**config.mk**
```make
export PLATFORM = ihp-sg13g2
export DESIGN_NAME = piso_lr_tx
export DESIGN_NICKNAME = d
export VERILOG_FILES = /design/src/rtl/piso_lr_pkg.sv /design/src/rtl/lr_bit_counter.sv /design/src/rtl/piso_lr_tx.sv
export SDC_FILE = /design/constraint.sdc
export NUM_CORES = 1
export LEC_CHECK = 0
export BUFFER_PORTS_ARGS = -buffer_cell sg13g2_buf_2
export CORE_AREA = 25 25 88 91
export DETAILED_ROUTE_END_ITERATION = 16
export DIE_AREA = 0 0 113 116
export REMOVE_ABC_BUFFERS = 1
export SYNTH_ARGS = -nofsm -noshare
export SYNTH_HDL_FRONTEND = slang
export SYNTH_HIERARCHICAL = 1
export SYNTH_SLANG_ARGS = --single-unit
```
**constraint.sdc**
```tcl
create_clock -name clk -period 1.2 [get_ports clk]
set_clock_uncertainty 0.1 [all_clocks]
set_input_delay 0.12 -clock clk [delete_from_list [all_inputs] [get_ports clk]]
set_output_delay 0.12 -clock clk [all_outputs]
set_load 0.02 [all_outputs]
```
**src/rtl/piso_lr_pkg.sv**
```systemverilog
// Shared constants for the left/right serial link (transmitter and receiver).
// Holds state/direction encodings and the counter-width helper.
package piso_lr_pkg;

    localparam logic ST_IDLE  = 1'b0;
    localparam logic ST_SHIFT = 1'b1;

    localparam logic DIR_LEFT  = 1'b0;
    localparam logic DIR_RIGHT = 1'b1;

    typedef enum logic {
        S_IDLE  = ST_IDLE,
        S_SHIFT = ST_SHIFT
    } state_e;

    function automatic int clog2(input int value);
        int result;
        result = 0;
        while ((1 << result) < value) result++;
        return result;
    endfunction

endpackage

```
**src/rtl/lr_bit_counter.sv**
```systemverilog
// Enabled up-counter with synchronous clear and a terminal-count flag at WIDTH-1.
// Frames one word of the serial link; shared with the receiver.
module lr_bit_counter
    import piso_lr_pkg::*;
#(
    parameter int WIDTH = 4,
    parameter int CW    = clog2(WIDTH)
) (
    input  logic          clk,
    input  logic          reset,
    input  logic          clr,
    input  logic          en,
    output logic [CW-1:0] cnt,
    output logic          tc
);

    localparam logic [CW-1:0] LAST = CW'(WIDTH - 1);

    logic [CW-1:0] cnt_q, cnt_d;

    always_comb begin
        cnt_d = cnt_q;
        if (clr)
            cnt_d = '0;
        else if (en)
            cnt_d = cnt_q + 1'b1;
    end

    always_ff @(posedge clk) begin
        if (reset)
            cnt_q <= '0;
        else
            cnt_q <= cnt_d;
    end

    assign cnt = cnt_q;
    assign tc  = (cnt_q == LAST);

endmodule

```
**src/rtl/piso_lr_tx.sv**
```systemverilog
// Parallel-in serial-out transmitter, MSB-first or LSB-first per word,
// with a valid/ready handshake on the serial side and a done pulse per word.
module piso_lr_tx
    import piso_lr_pkg::*;
#(
    parameter int WIDTH = 4
) (
    input  logic             clk,
    input  logic             reset,
    input  logic             load,
    input  logic [WIDTH-1:0] din,
    input  logic             direction,
    output logic             in_ready,
    output logic             sout,
    output logic             sout_valid,
    input  logic             sout_ready,
    output logic             busy,
    output logic             done
);

    localparam int CW = clog2(WIDTH);

    state_e           state_q, state_d;
    logic [WIDTH-1:0] shreg_q, shreg_d;
    logic             dir_q, dir_d;
    logic             sout_q, sout_d;
    logic             sout_valid_q, sout_valid_d;
    logic             busy_q, busy_d;
    logic             done_q, done_d;
    logic             cnt_clr, cnt_en, cnt_tc;
    logic [CW-1:0]    cnt;

    lr_bit_counter #(.WIDTH(WIDTH), .CW(CW)) u_cnt (
        .clk   (clk),
        .reset (reset),
        .clr   (cnt_clr),
        .en    (cnt_en),
        .cnt   (cnt),
        .tc    (cnt_tc)
    );

    always_comb begin
        state_d      = state_q;
        shreg_d      = shreg_q;
        dir_d        = dir_q;
        sout_d       = sout_q;
        sout_valid_d = sout_valid_q;
        busy_d       = busy_q;
        done_d       = 1'b0;
        cnt_clr      = 1'b0;
        cnt_en       = 1'b0;
        case (state_q)
            S_IDLE: begin
                sout_d       = 1'b0;
                sout_valid_d = 1'b0;
                busy_d       = 1'b0;
                if (load) begin
                    state_d      = S_SHIFT;
                    shreg_d      = din;
                    dir_d        = direction;
                    cnt_clr      = 1'b1;
                    sout_d       = (direction == DIR_LEFT) ? din[WIDTH-1] : din[0];
                    sout_valid_d = 1'b1;
                    busy_d       = 1'b1;
                end
            end
            S_SHIFT: begin
                if (sout_ready) begin
                    if (cnt_tc) begin
                        state_d      = S_IDLE;
                        sout_d       = 1'b0;
                        sout_valid_d = 1'b0;
                        busy_d       = 1'b0;
                        done_d       = 1'b1;
                    end else begin
                        cnt_en = 1'b1;
                        // sout already shows the outgoing end, so the next bit is one position in
                        if (dir_q == DIR_RIGHT) begin
                            shreg_d = shreg_q >> 1;
                            sout_d  = shreg_q[1];
                        end else begin
                            shreg_d = shreg_q << 1;
                            sout_d  = shreg_q[WIDTH-2];
                        end
                    end
                end
            end
        endcase
    end

    always_ff @(posedge clk) begin
        if (reset) begin
            state_q      <= S_IDLE;
            shreg_q      <= '0;
            dir_q        <= DIR_LEFT;
            sout_q       <= 1'b0;
            sout_valid_q <= 1'b0;
            busy_q       <= 1'b0;
            done_q       <= 1'b0;
        end else begin
            state_q      <= state_d;
            shreg_q      <= shreg_d;
            dir_q        <= dir_d;
            sout_q       <= sout_d;
            sout_valid_q <= sout_valid_d;
            busy_q       <= busy_d;
            done_q       <= done_d;
        end
    end

    assign in_ready   = (state_q == S_IDLE) & ~reset;
    assign sout       = sout_q;
    assign sout_valid = sout_valid_q;
    assign busy       = busy_q;
    assign done       = done_q;

endmodule

```
==> flow_metrics.py, run 1 <==
metrics = {
    "sta": {
        "drv_fanout": 0,
        "hold_viol": 0,
        "finalSetupTns_ps": 0,
        "setup_violations": 0,
        "period_share_pct": 90.9,
        "maxSlewHeadroom_pct": 89.4,
        "rsz0062_at_grt": "no",
        "tightest_slew_ps": 266,
        "slew_viol_final": 0,
        "fmax_mhz": 917,
        "fin_crit_ps": 1090,
    },
    "cells_and_area": {
        "synthToLayoutAreaGrowth_pct": 17.5,
        "antenna_cells": 0,
        "nets": 96,
        "layout_commonest_cell": "buf_2",
        "stdcell_count": 86,
        "nFillCells": 272,
        "final_cell_mix": "buf_2, dfrbpq_1, tiehi, mux2_1",
        "drive_above_1_share_pct": 25.6,
    },
    "clock_tree": {
        "cts_resized": 0,
        "clkLatencyLatePin_ps": 170,
        "ctsHoldBuffers": 0,
        "cts_tree": "built",
        "clock_sinks": 11,
        "cts-root-buf": "buf_2",
        "htreeDepth": 1,
        "cts_buffer_depth": 2,
        "cts_setup_buffers": 0,
        "cts_made_buffers": 3,
        "clkSlewWorstSetupHoldPaths_ps": 70,
    },
    "worst_setup_path": {
        "cp.required_ps": 1150,
        "cp_top_family": "compound AO/OA/AOI/OAI gates",
        "crit_arrival_ps": 1040,
        "worst_setup_path_start_kind": "register",
        "cp_num_cells": 4,
        "crit_buf_inv": 0,
        "max_stage_delay_ps": 250,
        "path_max_fanout": 4,
        "endpoint_kind": "register",
        "ff2ff_path_depth": 4,
        "critical_path_class": "reg -> reg",
        "worstPathCellList": "and2_1, o21ai_1, mux2_1, nor2b_1",
        "crit_path_top_delay_cell": "o21ai_1",
    },
    "floorplanning": {
        "start_util_pct": 27.4,
        "die_area_um2": 13100,
        "io_pins": 14,
        "row_count": 17,
        "core_um2": 4010,
        "fp.dieH_um": 116,
        "die_x_um": 113,
        "taps": 0,
    },
    "worst_hold_path": {
        "hp-class": "in -> reg",
        "holdPathStages": 2,
    },
    "routing": {
        "ant_nets": 0,
        "first_pass_iters": 4,
        "drc": 0,
        "num_vias": 439,
        "wl_per_cell_um": 22.0,
        "wl_um": 1890,
        "drt_iter0_markers": 58,
        "viasPerCell": 5.10,
    },
    "global_route": {
        "grt_max_degree": 8,
        "grt_usage_pct": 2.22,
        "grt_pass1_vias": 440,
        "antenna_found_initial": 0,
        "gr-total-overflow": 0,
        "grt_pass1_wl_um": 3080,
    },
    "logic_synthesis": {
        "synth_top_area_share_pct": 49.1,
        "syn_area_per_cell_um2": 18.0,
        "syn_inst": 61,
        "syn-cell-area_um2": 1100,
        "yosysWarnings": 4,
        "synth_top_cell_by_area": "dfrbpq_1",
        "yosysSeqAreaShare_pct": 49.1,
        "ys_ff_latch": 11,
        "ys_types": 21,
        "ys_top_cells_by_area": "dfrbpq_1, mux2_1, mux2_2",
    },
    "place": {
        "io_buffers": 13,
        "gp_congestion": 0.456,
        "dp_cells": 82,
        "hpwl_um": 1620,
    },
    "outcome": {
        "status": "finished clean",
    },
    "power": {
        "power.density_nw_per_um2": 587,
        "peakVddDrop_v": 0.00288,
        "p_leak_nw": 174,
    },
    "run": {
        "cap_violations": 0,
    },
}
-- through the flow --
step	util (%)	total power [W]	cell area, um^2	hold WS (ps)	worst slack [ps]
6_report	32.2	0.000757	1290	14.0	110
5_1_grt	32.2	0.000790	1290	5.83	45.8
4_1_cts	32.2	0.000764	1290	2.41	105
3_5_place_dp	31.4	0.000639	1260	186	141
3_3_place_gp	31.4	0.000638	1260	182	181
2_1_floorplan	-	0.000604	1120	72.7	183
-- metal layers --
metal   share of wire [%]  wire [um]  global-route usage, %
Metal2                 66       1260                   6.89
Metal3                 31        586                   2.46
Metal5                  0          0                      0
Metal4                2.5         47                      0
-- synthesized netlist by cell type, drive strengths merged --
library cell	instances
a21oi	2
a22oi	1
and2	1
buf	3
dfrbpq	11
inv	3
mux2	10
nand2	5
nand2b	2
nand3b	1
nor2	5
nor2b	5
nor3	6
o21ai	2
tiehi	2
xnor2	1
xor2	1
-- kinds of logic (layout without fill, tap and decap cells) --
group,Yosys count,after routing,synth area share [%]
compound gates,5,5,4.29
xor+xnor,2,2,2.64
buf+inv,6,22,4.96
flops,11,11,49.1
mux,10,10,17.0
other cells,2,11,1.32
simple gates,25,25,20.7
-- registers in the layout, indices dropped and copies added, names as in the netlist --
register	count
shreg_q	4
busy	1
done	1
u_cnt/cnt	2
dir_q	1
state_q	1
sout	1
-- path summary, 6_finish.rpt --
| kind | slack [ps] | start | endpoint |
|---|---|---|---|
| setup / recovery | 110 | u_cnt/cnt[0]$_SDFFE_PP0P_ | shreg_q[0]$_SDFFE_PP0P_ |
| hold / removal | 10 | reset | shreg_q[1]$_SDFFE_PP0P_ |
| setup reg to reg | 110 | u_cnt/cnt[0]$_SDFFE_PP0P_ | shreg_q[0]$_SDFFE_PP0P_ |
| hold reg to reg | 240 | busy$_SDFFE_PP0P_ | busy$_SDFFE_PP0P_ |
-- area by class of cell --
| type | instances | area (um^2) | share of cell area [%] |
|---|---|---|---|
| Tie cell | 11 | 79.8 | 6.19 |
| Timing Repair Buffer | 15 | 132 | 10.3 |
| Inverter | 3 | 16.3 | 1.27 |
| Multi-Input combinational cell | 42 | 490 | 38.0 |
| Clock inverter | 1 | 5.44 | 0.422 |
| Clock buffer | 3 | 27.2 | 2.11 |
| Sequential cell | 11 | 539 | 41.8 |
-- power breakdown --
group	switching (W)	internal, W
clock network	0.0000748	0.0000525
registers	0.0000105	0.000518
logic	0.0000461	0.0000557
total	0.000131	0.000626
(Power assumes the default switching activity.)
==> run 2: changes to the inputs <==
==> constraint.sdc (replaced) <==
create_clock -name clk -period 1.2 [get_ports clk]
set_clock_uncertainty 0.1 [all_clocks]
set_input_delay 0.18 -clock clk [delete_from_list [all_inputs] [get_ports clk]]
set_output_delay 0.18 -clock clk [all_outputs]
set_load 0.02 [all_outputs]
==> flow_metrics.py, run 2 (synthesis results as in run 1) <==
metrics = {
    "sta": {
        "fmax_mhz": 918,
        "period_share_pct": 90.8,
        "rsz0062_at_grt": "no",
        "finalSetupTns_ps": 0,
        "setup_violations": 0,
        "maxSlewHeadroom_pct": 88.9,
        "tightest_slew_ps": 279,
        "fin_crit_ps": 1090,
        "drv_fanout": 0,
        "worst_slack_ps": 111,
        "hold_viol": 0,
        "slew_viol_final": 0,
    },
    "cells_and_area": {
        "drive_above_1_share_pct": 25.6,
        "largest_register_ffs": 4,
        "synthToLayoutAreaGrowth_pct": 17.5,
        "final_cell_mix": "buf_2, dfrbpq_1, tiehi, mux2_1",
        "fin_util_pct": 32.2,
        "stdcell_area_um2": 1290,
        "nets": 96,
        "layout_commonest_cell": "buf_2",
        "stdcell_count": 86,
        "regMostFlops": "shreg_q",
        "antenna_cells": 0,
    },
    "global_route": {
        "grt_pass1_vias": 496,
        "antenna_found_initial": 0,
        "grt_max_degree": 8,
        "grt_pass1_wl_um": 3100,
        "gr-total-overflow": 0,
        "grt_usage_pct": 2.25,
    },
    "power": {
        "peakVddDrop_v": 0.00297,
        "p_leak_nw": 171,
        "power.density_nw_per_um2": 586,
    },
    "clock_tree": {
        "ctsHoldBuffers": 0,
        "clkSlewWorstSetupHoldPaths_ps": 60,
        "cts_tree": "built",
        "clock_sinks": 11,
        "cts-root-buf": "buf_2",
        "cts_resized": 0,
        "cts_buffer_depth": 2,
        "clkLatencyLatePin_ps": 160,
        "cts_setup_buffers": 0,
        "cts_made_buffers": 3,
        "htreeDepth": 1,
    },
    "floorplanning": {
        "die_x_um": 113,
        "die_area_um2": 13100,
        "core_um2": 4010,
        "start_util_pct": 27.4,
        "fp.dieH_um": 116,
        "row_count": 17,
        "taps": 0,
        "io_pins": 14,
    },
    "worst_setup_path": {
        "path_max_fanout": 4,
        "worst_setup_path_start_kind": "register",
        "cp.required_ps": 1150,
        "endpoint_kind": "register",
        "crit_arrival_ps": 1040,
        "critical_path_class": "reg -> reg",
    },
    "routing": {
        "first_pass_iters": 2,
        "viasPerCell": 5.14,
        "ant_nets": 0,
        "num_vias": 442,
        "drt_iter0_markers": 20,
        "wl_um": 1880,
        "drc": 0,
        "route.metal4.wl_um": 18,
        "wl_metal3_um": 619,
        "wl_per_cell_um": 21.8,
        "wl_metal2_um": 1240,
    },
    "place": {
        "place_ws_ps": 107,
        "dp_cells": 82,
        "placed_cell_area_um2": 1260,
        "hpwl_um": 1550,
        "io_buffers": 13,
        "gp_congestion": 0.461,
    },
    "outcome": {
        "status": "finished clean",
    },
    "run": {
        "cap_violations": 0,
    },
    "worst_hold_path": {
        "hp-class": "in -> reg",
    },
}
run 2: worst max-delay path, stage by stage (launching register included):
cell and delay [ps]:
dfrbpq_1 210, and2_1 110, o21ai_1 260, mux2_1 220, nor2b_1 70
run 2: final timing paths:
check             slack [ps]                 startpoint  cells past startpoint                 endpoint
setup / recovery         110  u_cnt/cnt[0]$_SDFFE_PP0P_                      4  shreg_q[3]$_SDFFE_PP0P_
hold / removal            80                      reset                      2  shreg_q[2]$_SDFFE_PP0P_
hold reg to reg          240         state_q$_SDFF_PP0_                      2          done$_SDFF_PP0_
setup reg to reg         110  u_cnt/cnt[0]$_SDFFE_PP0P_                      4  shreg_q[3]$_SDFFE_PP0P_
run 2: area by class of cell:
class                      count  area [um^2]
tie                           11         79.8
sequential                    11          539
fill                         284         2720
inverter                       3         16.3
clock buffer                   3         27.2
clock inverter                 1         5.44
timing repair buffer          15          132
multi-input combinational     42          490
run 2: power breakdown:
group	internal [W]	switching [W]
clock	0.0000524	0.0000741
sequential	0.000518	0.0000105
combinational	0.0000557	0.0000457
total	0.000626	0.000130
run 2: stage by stage:
stage	hold WS (ps)	total power [W]
finish	80.3	0.000756
detailed placement	217	0.000638
CTS	74.3	0.000762
floorplan	133	0.000604
global route	71.9	0.000787
global placement	213	0.000637
run 2: metal layers:
metal   vias to the layer above  track usage (%)  part of all wire (%)
Metal5                        -                0                     0
Metal2                      188             6.54                    66
Metal1                      248                -                     -
Metal3                        6             2.83                    33
Metal4                        0                0                  0.96
==> run 3: changes to the inputs <==
--- a/config.mk
+++ b/config.mk
@@ -9,6 +9,7 @@
 export CORE_AREA = 25 25 88 91
 export DETAILED_ROUTE_END_ITERATION = 16
 export DIE_AREA = 0 0 113 116
+export PLACE_DENSITY_LB_ADDON = 0.3
 export REMOVE_ABC_BUFFERS = 1
 export SYNTH_ARGS = -nofsm -noshare
 export SYNTH_HDL_FRONTEND = slang
==> constraint.sdc (replaced) <==
create_clock -name clk -period 1.3 [get_ports clk]
set_clock_uncertainty 0.1 [all_clocks]
set_input_delay 0.195 -clock clk [delete_from_list [all_inputs] [get_ports clk]]
set_output_delay 0.195 -clock clk [all_outputs]
set_load 0.02 [all_outputs]
==> flow_metrics.py, run 3 (synthesis results as in run 1) <==
metrics = {
    "cells_and_area": {
        "fin_util_pct": 32.0,
        "nets": 95,
        "regMostFlops": "shreg_q",
        "stdcell_area_um2": 1280,
        "synthToLayoutAreaGrowth_pct": 16.9,
        "stdcell_count": 85,
        "largest_register_ffs": 4,
        "drive_above_1_share_pct": 25.9,
        "antenna_cells": 0,
        "layout_commonest_cell": "buf_2",
        "final_cell_mix": "buf_2, dfrbpq_1, tiehi, mux2_1",
    },
    "worst_setup_path": {
        "worst_setup_path_start_kind": "register",
        "r2r-start": "state_q$_SDFF_PP0_",
        "endpoint_kind": "register",
        "crit_arrival_ps": 1090,
        "critical_path_class": "reg -> reg",
        "path_max_fanout": 8,
        "worstPathCellList": "nand2_2, o21ai_1, mux2_1, nor2b_1",
        "worstSetupStartpoint": "state_q$_SDFF_PP0_",
        "max_stage_delay_ps": 290,
        "crit_path_top_delay_cell": "dfrbpq_1",
        "cp.required_ps": 1260,
    },
    "routing": {
        "wl_um": 1900,
        "wl_per_cell_um": 22.3,
        "first_pass_iters": 3,
        "ant_nets": 0,
        "viasPerCell": 5.22,
        "drt_iter0_markers": 10,
        "num_vias": 444,
        "drc": 0,
    },
    "floorplanning": {
        "die_area_um2": 13100,
        "row_count": 17,
        "io_pins": 14,
        "fp.dieH_um": 116,
        "core_um2": 4010,
        "start_util_pct": 27.4,
        "taps": 0,
        "die_x_um": 113,
    },
    "power": {
        "combinationalPowerShare_pct": 12.9,
        "p_sw_w": 0.000123,
        "power.internal_w": 0.000577,
        "p_leak_nw": 172,
        "peakVddDrop_v": 0.00177,
        "power.density_nw_per_um2": 546,
        "clockPowerShare_pct": 17.3,
        "seq_power_share_pct": 69.8,
        "p_sw_share_pct": 17.6,
    },
    "global_route": {
        "gr-usage-metal4_pct": 0,
        "grt_usage_pct": 2.12,
        "grtUsagemetal3_pct": 3.50,
        "grt_busiest_layer": "Metal2",
        "grt_max_degree": 9,
        "metal2_usage_pct": 5.13,
        "gr-total-overflow": 0,
        "grt_pass1_wl_um": 2920,
        "grt_pass1_vias": 493,
        "antenna_found_initial": 0,
    },
    "sta": {
        "period_share_pct": 86.7,
        "hold_viol": 0,
        "slew_viol_final": 0,
        "rsz0062_at_grt": "no",
        "drv_fanout": 0,
        "fin_crit_ps": 1130,
        "fmax_mhz": 887,
        "setup_violations": 0,
        "maxSlewHeadroom_pct": 89.5,
        "finalSetupTns_ps": 0,
        "worst_slack_ps": 172,
        "tightest_slew_ps": 264,
    },
    "place": {
        "io_buffers": 13,
        "placed_cell_area_um2": 1250,
        "place_ws_ps": 185,
        "gp_congestion": 0.476,
        "hpwl_um": 1590,
        "dp_cells": 81,
    },
    "clock_tree": {
        "clkLatencyLatePin_ps": 170,
        "cts_tree": "built",
        "cts_resized": 0,
        "cts-root-buf": "buf_2",
        "cts_buffer_depth": 2,
        "ctsHoldBuffers": 0,
        "clkSlewWorstSetupHoldPaths_ps": 70,
        "clock_sinks": 11,
        "cts_made_buffers": 3,
        "htreeDepth": 1,
        "cts_setup_buffers": 0,
    },
    "worst_hold_path": {
        "hp-class": "in -> reg",
        "hp-start": "reset",
    },
    "run": {
        "cap_violations": 0,
    },
    "outcome": {
        "status": "finished clean",
    },
}
run 3: worst paths after layout:
path                            cells after the start  slack [ps]                      end
worst max-delay path                                4         170  shreg_q[1]$_SDFFE_PP0P_
worst min-delay path                                2          90  shreg_q[0]$_SDFFE_PP0P_
worst max register to register                      4         170  shreg_q[1]$_SDFFE_PP0P_
worst min register to register                      2         230        busy$_SDFFE_PP0P_
run 3: through the flow:
step                power (W)  hold WS, ps
floorplan            0.000558          148
global placement     0.000588          216
detailed placement   0.000589          220
CTS                  0.000707         83.0
global route         0.000730         82.0
finish               0.000700         89.0
run 3: critical path, delay by kind of cell (launching register included):
family / cells / cell delay (ps)
muxes: 1 / 220
and+or+nand+nor: 2 / 160
DFF: 1 / 290
AOI/OAI and AO/OA: 1 / 240
run 3: layout make-up:
| cell class | instances | area, um^2 |
|---|---|---|
| clock inverter | 1 | 5.44 |
| tie | 11 | 79.8 |
| sequential | 11 | 539 |
| fill | 280 | 2730 |
| inverter | 3 | 16.3 |
| multi-input combinational | 42 | 490 |
| timing repair buffer | 14 | 125 |
| clock buffer | 3 | 27.2 |
run 3: metal layers:
| layer | vias to the layer above | routed length, um |
|---|---|---|
| Metal1 | 248 | - |
| Metal5 | - | 0 |
| Metal2 | 190 | 1010 |
| Metal3 | 6 | 852 |
| Metal4 | 0 | 35 |
run 3: power by group through the flow:
stage               Sequential [W]  Clock [W]  Combinational (W)
floorplan                 0.000498          0          0.0000599
global placement          0.000498          0          0.0000898
detailed placement        0.000498          0          0.0000906
CTS                       0.000489   0.000127          0.0000910
global route              0.000490   0.000141          0.0000989
finish                    0.000489   0.000121          0.0000903
